$ cat config.mk
export PLATFORM = ihp-sg13g2
export DESIGN_NAME = icap_readback
export DESIGN_NICKNAME = d
export VERILOG_FILES = /design/src/rtl/icap_readback.sv
export SDC_FILE = /design/constraint.sdc
export NUM_CORES = 1
export LEC_CHECK = 0
export ABC_AREA = 1
export BUFFER_PORTS_ARGS = -buffer_cell sg13g2_buf_4
export CAP_MARGIN = 20
export CORE_MARGIN = 18
export CORE_UTILIZATION = 59
export CTS_CLUSTER_DIAMETER = 30
export DETAILED_ROUTE_END_ITERATION = 8
export HOLD_SLACK_MARGIN = 0.12
export PLACE_DENSITY = 0.82
export RECOVER_POWER = 100
export SYNTH_ARGS = -nofsm -noshare
export SYNTH_HDL_FRONTEND = slang
export SYNTH_SLANG_ARGS = --single-unit
$ cat constraint.sdc
create_clock -name clk -period 2.1 [get_ports clk]
set_input_delay 0.105 -clock clk [delete_from_list [all_inputs] [get_ports clk]]
set_output_delay 0.105 -clock clk [all_outputs]
set_load 0.05 [all_outputs]
$ cat src/rtl/icap_readback.sv
// ICAPE2 configuration readback engine: issues the FAR/FDRO command sequence,
// reads word_count words through a latency-tracked FIFO onto AXI-Stream, then desyncs.
module icap_readback #(
    parameter int ICAP_RD_LAT = 3,
    parameter int FIFO_DEPTH  = 8
) (
    input  logic        clk,
    input  logic        resetn,
    input  logic        start,
    input  logic [31:0] frame_addr,
    input  logic [15:0] word_count,
    output logic        busy,
    output logic        done,
    output logic        err,
    output logic        m_axis_tvalid,
    input  logic        m_axis_tready,
    output logic [31:0] m_axis_tdata,
    output logic [3:0]  m_axis_tkeep,
    output logic        m_axis_tlast,
    output logic        icap_csib,
    output logic        icap_rdwrb,
    output logic [31:0] icap_i,
    input  logic [31:0] icap_o
);
    localparam int          DATA_W  = 32;
    localparam int          AW      = (FIFO_DEPTH > 1) ? $clog2(FIFO_DEPTH) : 1;
    localparam logic [AW:0] DEPTH_V = (AW+1)'(FIFO_DEPTH);

    typedef enum logic [2:0] {IDLE, CMD, TO_RD, READ, TO_WR, DESYNC, FLUSH} state_t;

    state_t                 state;
    logic [2:0]             idx;
    logic [31:0]            far_q;
    logic [15:0]            wc_q;
    logic [15:0]            issued;
    logic [15:0]            popped;
    logic [ICAP_RD_LAT-1:0] inflight;
    logic [AW:0]            fifo_cnt;
    logic [AW:0]            occ;
    logic [AW-1:0]          wr_ptr;
    logic [AW-1:0]          rd_ptr;
    logic [DATA_W-1:0]      mem [FIFO_DEPTH];
    logic                   last_seen;
    logic                   accept;
    logic                   issue;
    logic                   read_now;
    logic                   push;
    logic                   pop;

    function automatic logic [31:0] cmd_word(input logic [2:0] i, input logic [31:0] far,
                                             input logic [15:0] wc);
        case (i)
            3'd0:    cmd_word = 32'hAA99_5566;
            3'd1:    cmd_word = 32'h2000_0000;
            3'd2:    cmd_word = 32'h3000_8001;
            3'd3:    cmd_word = 32'h0000_0004;
            3'd4:    cmd_word = 32'h3000_2001;
            3'd5:    cmd_word = far;
            3'd6:    cmd_word = 32'h2800_6000;
            default: cmd_word = {16'h4800, wc};
        endcase
    endfunction

    function automatic logic [31:0] desync_word(input logic [1:0] i);
        case (i)
            2'd0:    desync_word = 32'h3000_8001;
            2'd1:    desync_word = 32'h0000_000D;
            default: desync_word = 32'h2000_0000;
        endcase
    endfunction

    // occ counts FIFO words plus reads already committed, so a read is only issued
    // when its word is guaranteed a slot when it lands ICAP_RD_LAT cycles later.
    assign accept   = (state == IDLE) && start && (word_count != 16'd0);
    assign read_now = !icap_csib && icap_rdwrb;
    assign push     = inflight[ICAP_RD_LAT-1];
    assign pop      = m_axis_tvalid && m_axis_tready;
    assign issue    = ((state == TO_RD) || (state == READ)) && (occ < DEPTH_V) && (issued < wc_q);

    assign m_axis_tvalid = (fifo_cnt != '0);
    assign m_axis_tdata  = mem[rd_ptr];
    assign m_axis_tlast  = m_axis_tvalid && (popped == wc_q - 16'd1);
    assign m_axis_tkeep  = 4'hF;

    always_ff @(posedge clk) begin
        if (accept) begin
            far_q <= frame_addr;
            wc_q  <= word_count;
        end
    end

    always_ff @(posedge clk) begin
        if (push) mem[wr_ptr] <= icap_o;
    end

    // ICAP return pipeline and FIFO bookkeeping
    always_ff @(posedge clk or negedge resetn) begin
        if (!resetn) begin
            inflight  <= '0;
            fifo_cnt  <= '0;
            occ       <= '0;
            wr_ptr    <= '0;
            rd_ptr    <= '0;
            issued    <= '0;
            popped    <= '0;
            last_seen <= 1'b0;
        end else begin
            inflight[0] <= read_now;
            for (int k = 1; k < ICAP_RD_LAT; k++) inflight[k] <= inflight[k-1];
            if (push) wr_ptr <= wr_ptr + AW'(1);
            if (pop)  rd_ptr <= rd_ptr + AW'(1);
            fifo_cnt <= fifo_cnt + (AW+1)'(push) - (AW+1)'(pop);
            occ      <= occ + (AW+1)'(issue) - (AW+1)'(pop);
            if (accept) begin
                issued    <= '0;
                popped    <= '0;
                last_seen <= 1'b0;
            end else begin
                if (issue) issued <= issued + 16'd1;
                if (pop) begin
                    popped <= popped + 16'd1;
                    if (m_axis_tlast) last_seen <= 1'b1;
                end
            end
        end
    end

    always_ff @(posedge clk or negedge resetn) begin
        if (!resetn) begin
            state      <= IDLE;
            idx        <= '0;
            busy       <= 1'b0;
            done       <= 1'b0;
            err        <= 1'b0;
            icap_csib  <= 1'b1;
            icap_rdwrb <= 1'b0;
            icap_i     <= '0;
        end else begin
            done <= 1'b0;
            err  <= 1'b0;
            case (state)
                IDLE: begin
                    if (accept) begin
                        state      <= CMD;
                        idx        <= '0;
                        busy       <= 1'b1;
                        icap_csib  <= 1'b0;
                        icap_rdwrb <= 1'b0;
                        icap_i     <= cmd_word(3'd0, frame_addr, word_count);
                    end else if (start) begin
                        err <= 1'b1;
                    end
                end
                CMD: begin
                    if (idx == 3'd7) begin
                        // CSIB rises together with RDWRB so the direction flips while deselected
                        state      <= TO_RD;
                        icap_csib  <= 1'b1;
                        icap_rdwrb <= 1'b1;
                        icap_i     <= '0;
                    end else begin
                        idx    <= idx + 3'd1;
                        icap_i <= cmd_word(idx + 3'd1, far_q, wc_q);
                    end
                end
                TO_RD: begin
                    state     <= READ;
                    icap_csib <= !issue;
                end
                READ: begin
                    icap_csib <= !issue;
                    if ((issued == wc_q) && !read_now && (inflight == '0)) begin
                        state      <= TO_WR;
                        icap_csib  <= 1'b1;
                        icap_rdwrb <= 1'b0;
                    end
                end
                TO_WR: begin
                    state     <= DESYNC;
                    idx       <= '0;
                    icap_csib <= 1'b0;
                    icap_i    <= desync_word(2'd0);
                end
                DESYNC: begin
                    if (idx == 3'd3) begin
                        state     <= FLUSH;
                        icap_csib <= 1'b1;
                        icap_i    <= '0;
                    end else begin
                        idx    <= idx + 3'd1;
                        icap_i <= desync_word(idx[1:0] + 2'd1);
                    end
                end
                FLUSH: begin
                    if (last_seen && (fifo_cnt == '0)) begin
                        done  <= 1'b1;
                        busy  <= 1'b0;
                        state <= IDLE;
                    end
                end
                default: state <= IDLE;
            endcase
        end
    end

endmodule

==> impl_metrics.xml, run 1 <==
<?xml version="1.0" encoding="UTF-8"?>
<metrics>
  <group name="detailed_routing">
    <metric name="post_drt_wl_per_cell" unit="um">30.3</metric>
    <metric name="dr_wl_metal3" unit="um">31500</metric>
    <metric name="detail-route-antenna-nets" unit="">0</metric>
    <metric name="detailroute.wirelength.metal4" unit="um">9960</metric>
    <metric name="metal2Wirelength" unit="um">43700</metric>
    <metric name="vias" unit="">18000</metric>
    <metric name="wl" unit="um">85300</metric>
    <metric name="drt_iter0_drc" unit="">1546</metric>
    <metric name="via_per_inst" unit="">6.40</metric>
    <metric name="drc" unit="">0</metric>
    <metric name="detail_route.first_pass.iterations" unit="">5</metric>
  </group>
  <group name="logic_synthesis">
    <metric name="post_synth_instance_area" unit="um^2">33800</metric>
    <metric name="syn-instance-count" unit="">2028</metric>
    <metric name="syn-mean-instance-area" unit="um^2">16.7</metric>
    <metric name="yosysWarnings" unit="">1</metric>
    <metric name="synth_top_area_share" unit="%">57.5</metric>
    <metric name="ys_dominant_reg_cell" unit="">dfrbpq_1</metric>
    <metric name="yosys-top-cells-area" unit="">dfrbpq_1 (58%), o21ai_1 (7.5%), nand2_1 (7.5%), buf_1 (3.0%), a21oi_1 (2.9%)</metric>
    <metric name="dominant_combinational_cell_family_by_area_after_synthesis" unit="">simple AND/OR/NAND/NOR gates</metric>
    <metric name="post_synthesis_share_of_cell_area_spent_on_xor_and_xnor_gates" unit="%">1.59</metric>
    <metric name="synth_area_leader_cell" unit="">dfrbpq_1</metric>
    <metric name="synth-compound-area-share" unit="%">15.0</metric>
    <metric name="yosysSeqAreaShare" unit="%">57.5</metric>
    <metric name="synth.area.mux_share" unit="%">2.79</metric>
    <metric name="synth_seq_cells" unit="">397</metric>
    <metric name="synth.distinct_cells" unit="">33</metric>
    <metric name="synthSimpleGateAreaFrac" unit="%">16.7</metric>
  </group>
  <group name="setup_path">
    <metric name="worst_endpoint_data_arrival_time" unit="ps">2150</metric>
    <metric name="path_cells" unit="">nor2_2 -&gt; nand4_1 -&gt; buf_2 -&gt; nor3_2 -&gt; nand4_1 -&gt; buf_4 -&gt; buf_1 -&gt; inv_1 -&gt; nand3_1 -&gt; nand2_1 -&gt; a21oi_2 -&gt; nand2b_1 -&gt; nor2_2 -&gt; and3_1 -&gt; buf_8</metric>
    <metric name="worstReg2RegStart" unit="">state[0]</metric>
    <metric name="crit_path_start" unit="">wc_q[0]</metric>
    <metric name="worstPathBufferInverterCount" unit="">5</metric>
    <metric name="worst_setup_path_end_kind" unit="">primary output</metric>
    <metric name="worst_ep_required_time" unit="ps">2000</metric>
    <metric name="worst_path_largest_cell_delay" unit="ps">200</metric>
    <metric name="crit-reg2reg-capture" unit="">icap_i[26]</metric>
    <metric name="timing.reg2reg.setup_slack" unit="ps">-120</metric>
    <metric name="worst_setup_path_start_kind" unit="">flip-flop</metric>
    <metric name="cpMaxStageDelayCell" unit="">dfrbpq_2</metric>
    <metric name="path_delay_family" unit="">simple AND/OR/NAND/NOR gates</metric>
    <metric name="worstSetupPathDepth" unit="">15</metric>
    <metric name="critical_path.max_fanout" unit="">5</metric>
    <metric name="endpoint" unit="">m_axis_tlast</metric>
    <metric name="crit_type" unit="">reg2out</metric>
    <metric name="timing.reg2reg.worst_path_depth" unit="">9</metric>
  </group>
  <group name="global_route">
    <metric name="maximum_number_of_pins_on_one_net_before_global_route_repair" unit="">17</metric>
    <metric name="overflow" unit="">0</metric>
    <metric name="first_global_vias" unit="">17700</metric>
    <metric name="globalRouteTotalUtil" unit="%">14.4</metric>
    <metric name="number_of_antenna_violations_at_the_first_check_in_global_routing" unit="">0</metric>
    <metric name="wire_length_of_the_first_global_routing_pass" unit="um">130000</metric>
  </group>
  <group name="timing">
    <metric name="timing.final.max_slew_violations" unit="">0</metric>
    <metric name="relSlewSlack" unit="%">84.3</metric>
    <metric name="setup_total_negative_slack" unit="ps">-789</metric>
    <metric name="fin_crit_sh" unit="%">107</metric>
    <metric name="final_clock_skew" unit="ps">21.5</metric>
    <metric name="drv_fanout" unit="">1</metric>
    <metric name="highest_clock_rate" unit="MHz">444</metric>
    <metric name="finalSetupViolations" unit="">9</metric>
    <metric name="min_period" unit="ps">2250</metric>
    <metric name="hold_viol" unit="">0</metric>
    <metric name="setup_repair_after_global_routing_missed_its_margin" unit="">yes</metric>
    <metric name="timing.final.ws_setup" unit="ps">-154</metric>
    <metric name="worstMarginPinSlew" unit="ps">395</metric>
  </group>
  <group name="power_and_ir_drop">
    <metric name="share_seq_of_total_power" unit="%">41.0</metric>
    <metric name="net-switching-power" unit="uW">10400</metric>
    <metric name="clock_share_of_power" unit="%">34.9</metric>
    <metric name="combinationalPowerShare" unit="%">24.1</metric>
    <metric name="ir_drop_worst_vdd" unit="V">0.0109</metric>
    <metric name="pwr_density_cell" unit="nW/um^2">795</metric>
    <metric name="power.leakage" unit="uW">1.16</metric>
    <metric name="switching_share" unit="%">28.3</metric>
    <metric name="internal-power" unit="uW">26400</metric>
  </group>
  <group name="job">
    <metric name="max_cap_violation_count" unit="">0</metric>
  </group>
  <group name="clock_network">
    <metric name="cts-root-to-sink-buffers" unit="">3</metric>
    <metric name="clock-root-buffer" unit="">buf_8</metric>
    <metric name="clkSinkCount" unit="">397</metric>
    <metric name="tritoncts_clock_tree" unit="">done</metric>
    <metric name="cts_max_level" unit="">4</metric>
    <metric name="tritoncts.num_buffers" unit="">120</metric>
    <metric name="cts.reportedPaths.clkPinSlew" unit="ps">20</metric>
    <metric name="worst_skew_pair.late_latency" unit="ps">420</metric>
  </group>
  <group name="cells_and_area">
    <metric name="areaGrowthSynthToFinish" unit="%">36.6</metric>
    <metric name="mostFrequentLayoutCell" unit="">dfrbpq_1</metric>
    <metric name="num-nets-final" unit="">2826</metric>
    <metric name="num_antenna_cells" unit="">0</metric>
    <metric name="layout.cells.most_common_list" unit="">dfrbpq_1 (393), nand2_1 (350), tiehi (308), o21ai_1 (281), buf_1 (227)</metric>
    <metric name="layout-drive-gt1-share" unit="%">12.0</metric>
    <metric name="design_area" unit="um^2">46200</metric>
  </group>
  <group name="floorplan">
    <metric name="die_w" unit="um">275</metric>
    <metric name="die_height" unit="um">275</metric>
    <metric name="core" unit="um^2">56900</metric>
    <metric name="die_area" unit="um^2">75800</metric>
    <metric name="rows" unit="">63</metric>
    <metric name="io_pins" unit="">159</metric>
    <metric name="floorplan.initialDensity" unit="%">59.4</metric>
    <metric name="nWellTaps" unit="">0</metric>
  </group>
  <group name="placed_design">
    <metric name="buffer_ports.inserted" unit="">154</metric>
    <metric name="gpl.final_weighted_congestion" unit="">0.551</metric>
    <metric name="post_dp_cell_area" unit="um^2">38400</metric>
    <metric name="hpwlAfterDp" unit="um">50300</metric>
  </group>
  <group name="worst_hold_path">
    <metric name="worst_hold_path_type" unit="">reg2reg</metric>
  </group>
  <group name="run_status">
    <metric name="failing_checks" unit="">fanout limit, setup timing</metric>
    <metric name="outcome" unit="">finished with violations</metric>
  </group>
</metrics>
[layer usage]
layer   up-vias  GRT usage [%]  share of wire, %
Metal3     1284           18.9                37
Metal2     8420           38.6                51
Metal1     8322              -                 -
Metal4       19           2.58                12
Metal5        -              0              0.19
[registers in the layout, indices dropped and copies added, names as in the netlist, 3 cells and up]
signal    flops
wc_q         16
inflight      3
icap_i       32
far_q        32
idx           3
mem         256
popped       16
state         3
wr_ptr        3
issued       16
occ           4
rd_ptr        3
fifo_cnt      4
[kinds of logic (layout without fill, tap and decap cells)]
| family | count (synthesis) | after routing |
|---|---|---|
| other cells | 1 | 308 |
| mux | 52 | 52 |
| simple gates | 704 | 704 |
| compound gates | 512 | 512 |
| xor+xnor | 37 | 37 |
| buf+inv | 325 | 808 |
| flops | 397 | 397 |
[metrics by stage]
| step | setup WS (ps) | utilization (%) | power [uW] | std cells | hold slack, ps |
|---|---|---|---|---|---|
| after floorplan | 384 | - | 20400 | 2335 | 193 |
| after global placement | 266 | 67.5 | 22900 | 2514 | 196 |
| after detailed placement | 147 | 67.5 | 23200 | 2514 | 203 |
| after CTS | -20.7 | 81.5 | 36400 | 2806 | 188 |
| after global routing | -251 | 81.1 | 38000 | 2818 | 149 |
| final | -154 | 81.1 | 36700 | 2818 | 188 |
[Yosys cell counts, types with 3 or more instances]
| library cell | number |
|---|---|
| buf_2 | 11 |
| nor4_1 | 15 |
| xnor2_1 | 31 |
| buf_1 | 138 |
| o21ai_1 | 281 |
| nor2b_1 | 22 |
| nand2_1 | 348 |
| buf_4 | 3 |
| nor2_1 | 136 |
| nand3_1 | 48 |
| inv_1 | 168 |
| xor2_1 | 6 |
| mux2_1 | 52 |
| a21o_1 | 11 |
| buf_8 | 3 |
| a221oi_1 | 51 |
| nand2b_1 | 52 |
| and3_1 | 3 |
| nor3_2 | 6 |
| a21oi_1 | 109 |
| and2_1 | 3 |
| nand4_1 | 12 |
| dfrbpq_1 | 397 |
| nand3b_1 | 3 |
| a22oi_1 | 60 |
| nor2_2 | 4 |
| nor3_1 | 41 |
| nand2_2 | 8 |
[power groups by stage]
stage | logic [uW] | clock network (uW) | registers [uW]
2_1_floorplan | 5540 | 0 | 14800
5_1_grt | 9530 | 13200 | 15200
6_report | 8840 | 12800 | 15100
3_5_place_dp | 8240 | 0 | 15000
4_1_cts | 8630 | 12800 | 15000
3_3_place_gp | 8020 | 0 | 14900
[area by class of cell]
cell class                 instances  area, um^2
multi-input combinational       1305       12200
sequential                       397       19500
clock inverter                    58         390
inverter                         170         940
clock buffer                     140        6110
tie                              308        2240
fill                            1795       10700
timing repair buffer             440        4840
[worst min-delay path by stage]
stage	depth (start not counted)	endpoint	slack, ps	start
6_report	0	inflight[2]	190	inflight[1]
2_1_floorplan	0	inflight[2]	190	inflight[1]
5_1_grt	0	inflight[2]	150	inflight[1]
4_1_cts	0	inflight[2]	190	inflight[1]
3_3_place_gp	0	inflight[2]	200	inflight[1]
3_5_place_dp	0	inflight[2]	200	inflight[1]
[repair_timing]
item                       4_1_cts  5_1_grt
setup endpoints to repair        6       37
hold endpoints to repair       339        0
pin swaps                        7       18
setup buffers                   11       12
hold buffers                    83        0
gates resized for setup         11       25
No activity file was read; power rests on OpenSTA's default activity.
==> run 2: changes to the inputs <==
Settings changed: REMOVE_ABC_BUFFERS set to 1, SLEW_MARGIN set to 25.
==> run 2 against run 1 <==
  * The flow still finishes with violations (fanout limit, setup timing)
  * Die area stayed put
  * Sequential power about the same
  * Via count fell by 0.84%
  * Critical endpoint unchanged
  * Largest cell class unchanged
  * Largest power group unchanged
==> impl_metrics.xml, run 2 (synthesis gave the netlist of run 1 again) <==
<?xml version="1.0" encoding="UTF-8"?>
<metrics>
  <group name="timing">
    <metric name="setup_repair_after_global_routing_missed_its_margin" unit="">yes</metric>
    <metric name="highest_clock_rate" unit="MHz">473</metric>
    <metric name="fin_crit_sh" unit="%">101</metric>
    <metric name="hold_viol" unit="">0</metric>
    <metric name="timing.final.ws_setup" unit="ps">-12.0</metric>
    <metric name="relSlewSlack" unit="%">84.3</metric>
    <metric name="min_period" unit="ps">2110</metric>
    <metric name="final_clock_skew" unit="ps">7.53</metric>
    <metric name="worstMarginPinSlew" unit="ps">392</metric>
    <metric name="finalSetupViolations" unit="">2</metric>
    <metric name="timing.final.max_slew_violations" unit="">0</metric>
    <metric name="drv_fanout" unit="">1</metric>
  </group>
  <group name="clock_network">
    <metric name="cts_max_level" unit="">4</metric>
    <metric name="worst_skew_pair.late_latency" unit="ps">410</metric>
    <metric name="cts.reportedPaths.clkPinSlew" unit="ps">30</metric>
    <metric name="tritoncts_clock_tree" unit="">done</metric>
    <metric name="cts-root-to-sink-buffers" unit="">3</metric>
    <metric name="clock-root-buffer" unit="">buf_8</metric>
    <metric name="tritoncts.num_buffers" unit="">116</metric>
    <metric name="clkSinkCount" unit="">397</metric>
  </group>
  <group name="detailed_routing">
    <metric name="vias" unit="">17900</metric>
    <metric name="detail-route-antenna-nets" unit="">0</metric>
    <metric name="post_drt_wl_per_cell" unit="um">29.6</metric>
    <metric name="drc" unit="">0</metric>
    <metric name="via_per_inst" unit="">6.34</metric>
    <metric name="wl" unit="um">83600</metric>
    <metric name="drt_iter0_drc" unit="">1669</metric>
    <metric name="detail_route.first_pass.iterations" unit="">5</metric>
  </group>
  <group name="setup_path">
    <metric name="worst_path_largest_cell_delay" unit="ps">200</metric>
    <metric name="cpMaxStageDelayCell" unit="">dfrbpq_2</metric>
    <metric name="worst_endpoint_data_arrival_time" unit="ps">2010</metric>
    <metric name="critical_path.max_fanout" unit="">4</metric>
    <metric name="worst_setup_path_end_kind" unit="">primary output</metric>
    <metric name="crit_type" unit="">reg2out</metric>
    <metric name="worst_setup_path_start_kind" unit="">flip-flop</metric>
    <metric name="worst_ep_required_time" unit="ps">2000</metric>
    <metric name="path_cells" unit="">nor2_2 -&gt; buf_2 -&gt; nand3_1 -&gt; buf_2 -&gt; nand2_2 -&gt; nand2_2 -&gt; xnor2_1 -&gt; nor2_1 -&gt; nand2_1 -&gt; nor2_2 -&gt; nand3_1 -&gt; nor2_1 -&gt; nand3_1 -&gt; nor2_2 -&gt; and3_2 -&gt; buf_8</metric>
  </group>
  <group name="cells_and_area">
    <metric name="layout.cells.non_filler" unit="">2822</metric>
    <metric name="mostFrequentLayoutCell" unit="">dfrbpq_1</metric>
    <metric name="largestRegisters" unit="">mem: 256 flops, far_q: 32 flops, icap_i: 32 flops</metric>
    <metric name="flip_flop_count_of_the_largest_register_after_layout" unit="">256</metric>
    <metric name="layout-drive-gt1-share" unit="%">12.4</metric>
    <metric name="final_core_utilization" unit="%">81.9</metric>
    <metric name="multi_input_logic_area" unit="um^2">12200</metric>
    <metric name="regArea" unit="um^2">19500</metric>
    <metric name="top_register" unit="">mem</metric>
    <metric name="num_antenna_cells" unit="">0</metric>
    <metric name="layout.cells.most_common_list" unit="">dfrbpq_1 (394), nand2_1 (344), tiehi (308), o21ai_1 (281), buf_1 (221)</metric>
    <metric name="num-nets-final" unit="">2821</metric>
    <metric name="nFillCells" unit="">1756</metric>
    <metric name="areaGrowthSynthToFinish" unit="%">37.8</metric>
  </group>
  <group name="placed_design">
    <metric name="hpwlAfterDp" unit="um">50900</metric>
    <metric name="gpl.final_weighted_congestion" unit="">0.546</metric>
    <metric name="buffer_ports.inserted" unit="">154</metric>
    <metric name="count_of_placed_standard_cells_including_taps" unit="">2520</metric>
  </group>
  <group name="floorplan">
    <metric name="die_height" unit="um">275</metric>
    <metric name="nWellTaps" unit="">0</metric>
    <metric name="die_area" unit="um^2">75800</metric>
    <metric name="floorplan.initialDensity" unit="%">59.4</metric>
    <metric name="rows" unit="">63</metric>
    <metric name="core" unit="um^2">56900</metric>
    <metric name="io_pins" unit="">159</metric>
    <metric name="die_w" unit="um">275</metric>
  </group>
  <group name="run_status">
    <metric name="failing_checks" unit="">fanout limit, setup timing</metric>
    <metric name="outcome" unit="">finished with violations</metric>
  </group>
  <group name="worst_hold_path">
    <metric name="worst_hold_path_type" unit="">reg2reg</metric>
  </group>
  <group name="power_and_ir_drop">
    <metric name="switching_share" unit="%">27.9</metric>
    <metric name="pwr_density_cell" unit="nW/um^2">805</metric>
    <metric name="clock_share_of_power" unit="%">36.3</metric>
    <metric name="net-switching-power" unit="uW">10400</metric>
    <metric name="power.leakage" unit="uW">1.15</metric>
    <metric name="ir_drop_worst_vdd" unit="V">0.0171</metric>
    <metric name="combinationalPowerShare" unit="%">23.5</metric>
    <metric name="internal-power" unit="uW">27000</metric>
    <metric name="share_seq_of_total_power" unit="%">40.2</metric>
  </group>
  <group name="global_route">
    <metric name="maximum_number_of_pins_on_one_net_before_global_route_repair" unit="">17</metric>
    <metric name="number_of_antenna_violations_at_the_first_check_in_global_routing" unit="">0</metric>
    <metric name="first_global_vias" unit="">17200</metric>
    <metric name="wire_length_of_the_first_global_routing_pass" unit="um">127000</metric>
    <metric name="globalRouteTotalUtil" unit="%">14.1</metric>
    <metric name="overflow" unit="">0</metric>
  </group>
  <group name="job">
    <metric name="max_cap_violation_count" unit="">0</metric>
  </group>
</metrics>
[run 2: timing repair]
action / in CTS / in global routing
pin swaps: 3 / 13
hold buffers: 84 / 0
hold endpoints to repair: 322 / 0
setup endpoints to repair: 11 / 20
gates resized for setup: 12 / 21
setup buffers: 4 / 11
[run 2: metal layers]
| layer | part of all wire, % | vias to the layer above | wire [um] | global-route usage, % |
|---|---|---|---|---|
| Metal1 | - | 8324 | - | - |
| Metal2 | 52 | 8326 | 43700 | 39.1 |
| Metal3 | 37 | 1238 | 30900 | 18.1 |
| Metal4 | 11 | 6 | 9060 | 1.54 |
| Metal5 | 0.038 | - | 32 | 0 |
[run 2: final cells by class]
cell class,count,area share (%)
clock inverters,47,0.709
inverters,170,2.01
tie cells,308,4.80
clock buffers,156,14.1
repair buffers,439,10.4
flip-flops and latches,397,41.8
multi-input cells,1305,26.2
[run 2: worst paths after layout]
path	from	to	slack, ps	cells past startpoint
setup / recovery	wc_q[1]	m_axis_tlast	-10	16
hold / removal	inflight[1]	inflight[2]	200	0
setup reg to reg	issued[2]	occ[3]	-10	17
hold reg to reg	inflight[1]	inflight[2]	200	0
max in group asynchronous	resetn	icap_i[4]	990	5
min in group asynchronous	resetn	icap_i[12]	530	3
[run 2: power groups by stage]
stage               Sequential [uW]  Combinational (uW)  Clock [uW]
floorplan                     15000                5130           0
finish                        15100                8830       13600
detailed placement            15000                8240           0
global route                  15200                9520       13900
global placement              14900                7980           0
CTS                           15000                8640       13500
[run 2: critical path, delay by kind of cell, from the launching register on]
kind	cells	cell delay [ps]
and+or+nand+nor	12	990
buffers and inverters	3	320
DFF	1	200
xor gates and xnor gates	1	90
[run 2: per-stage QoR]
stage	area [um^2]	setup WS [ps]	power [uW]	TNS [ps]	hold WS, ps
5_1_grt	46600	-161	38700	-1220	207
4_1_cts	46800	-7.85	37200	-7.85	196
3_5_place_dp	38500	165	23200	0	203
2_1_floorplan	34800	-1010	20200	-69740	193
6_report	46600	-12.0	37500	-19.1	203
3_3_place_gp	38500	235	22900	0	197
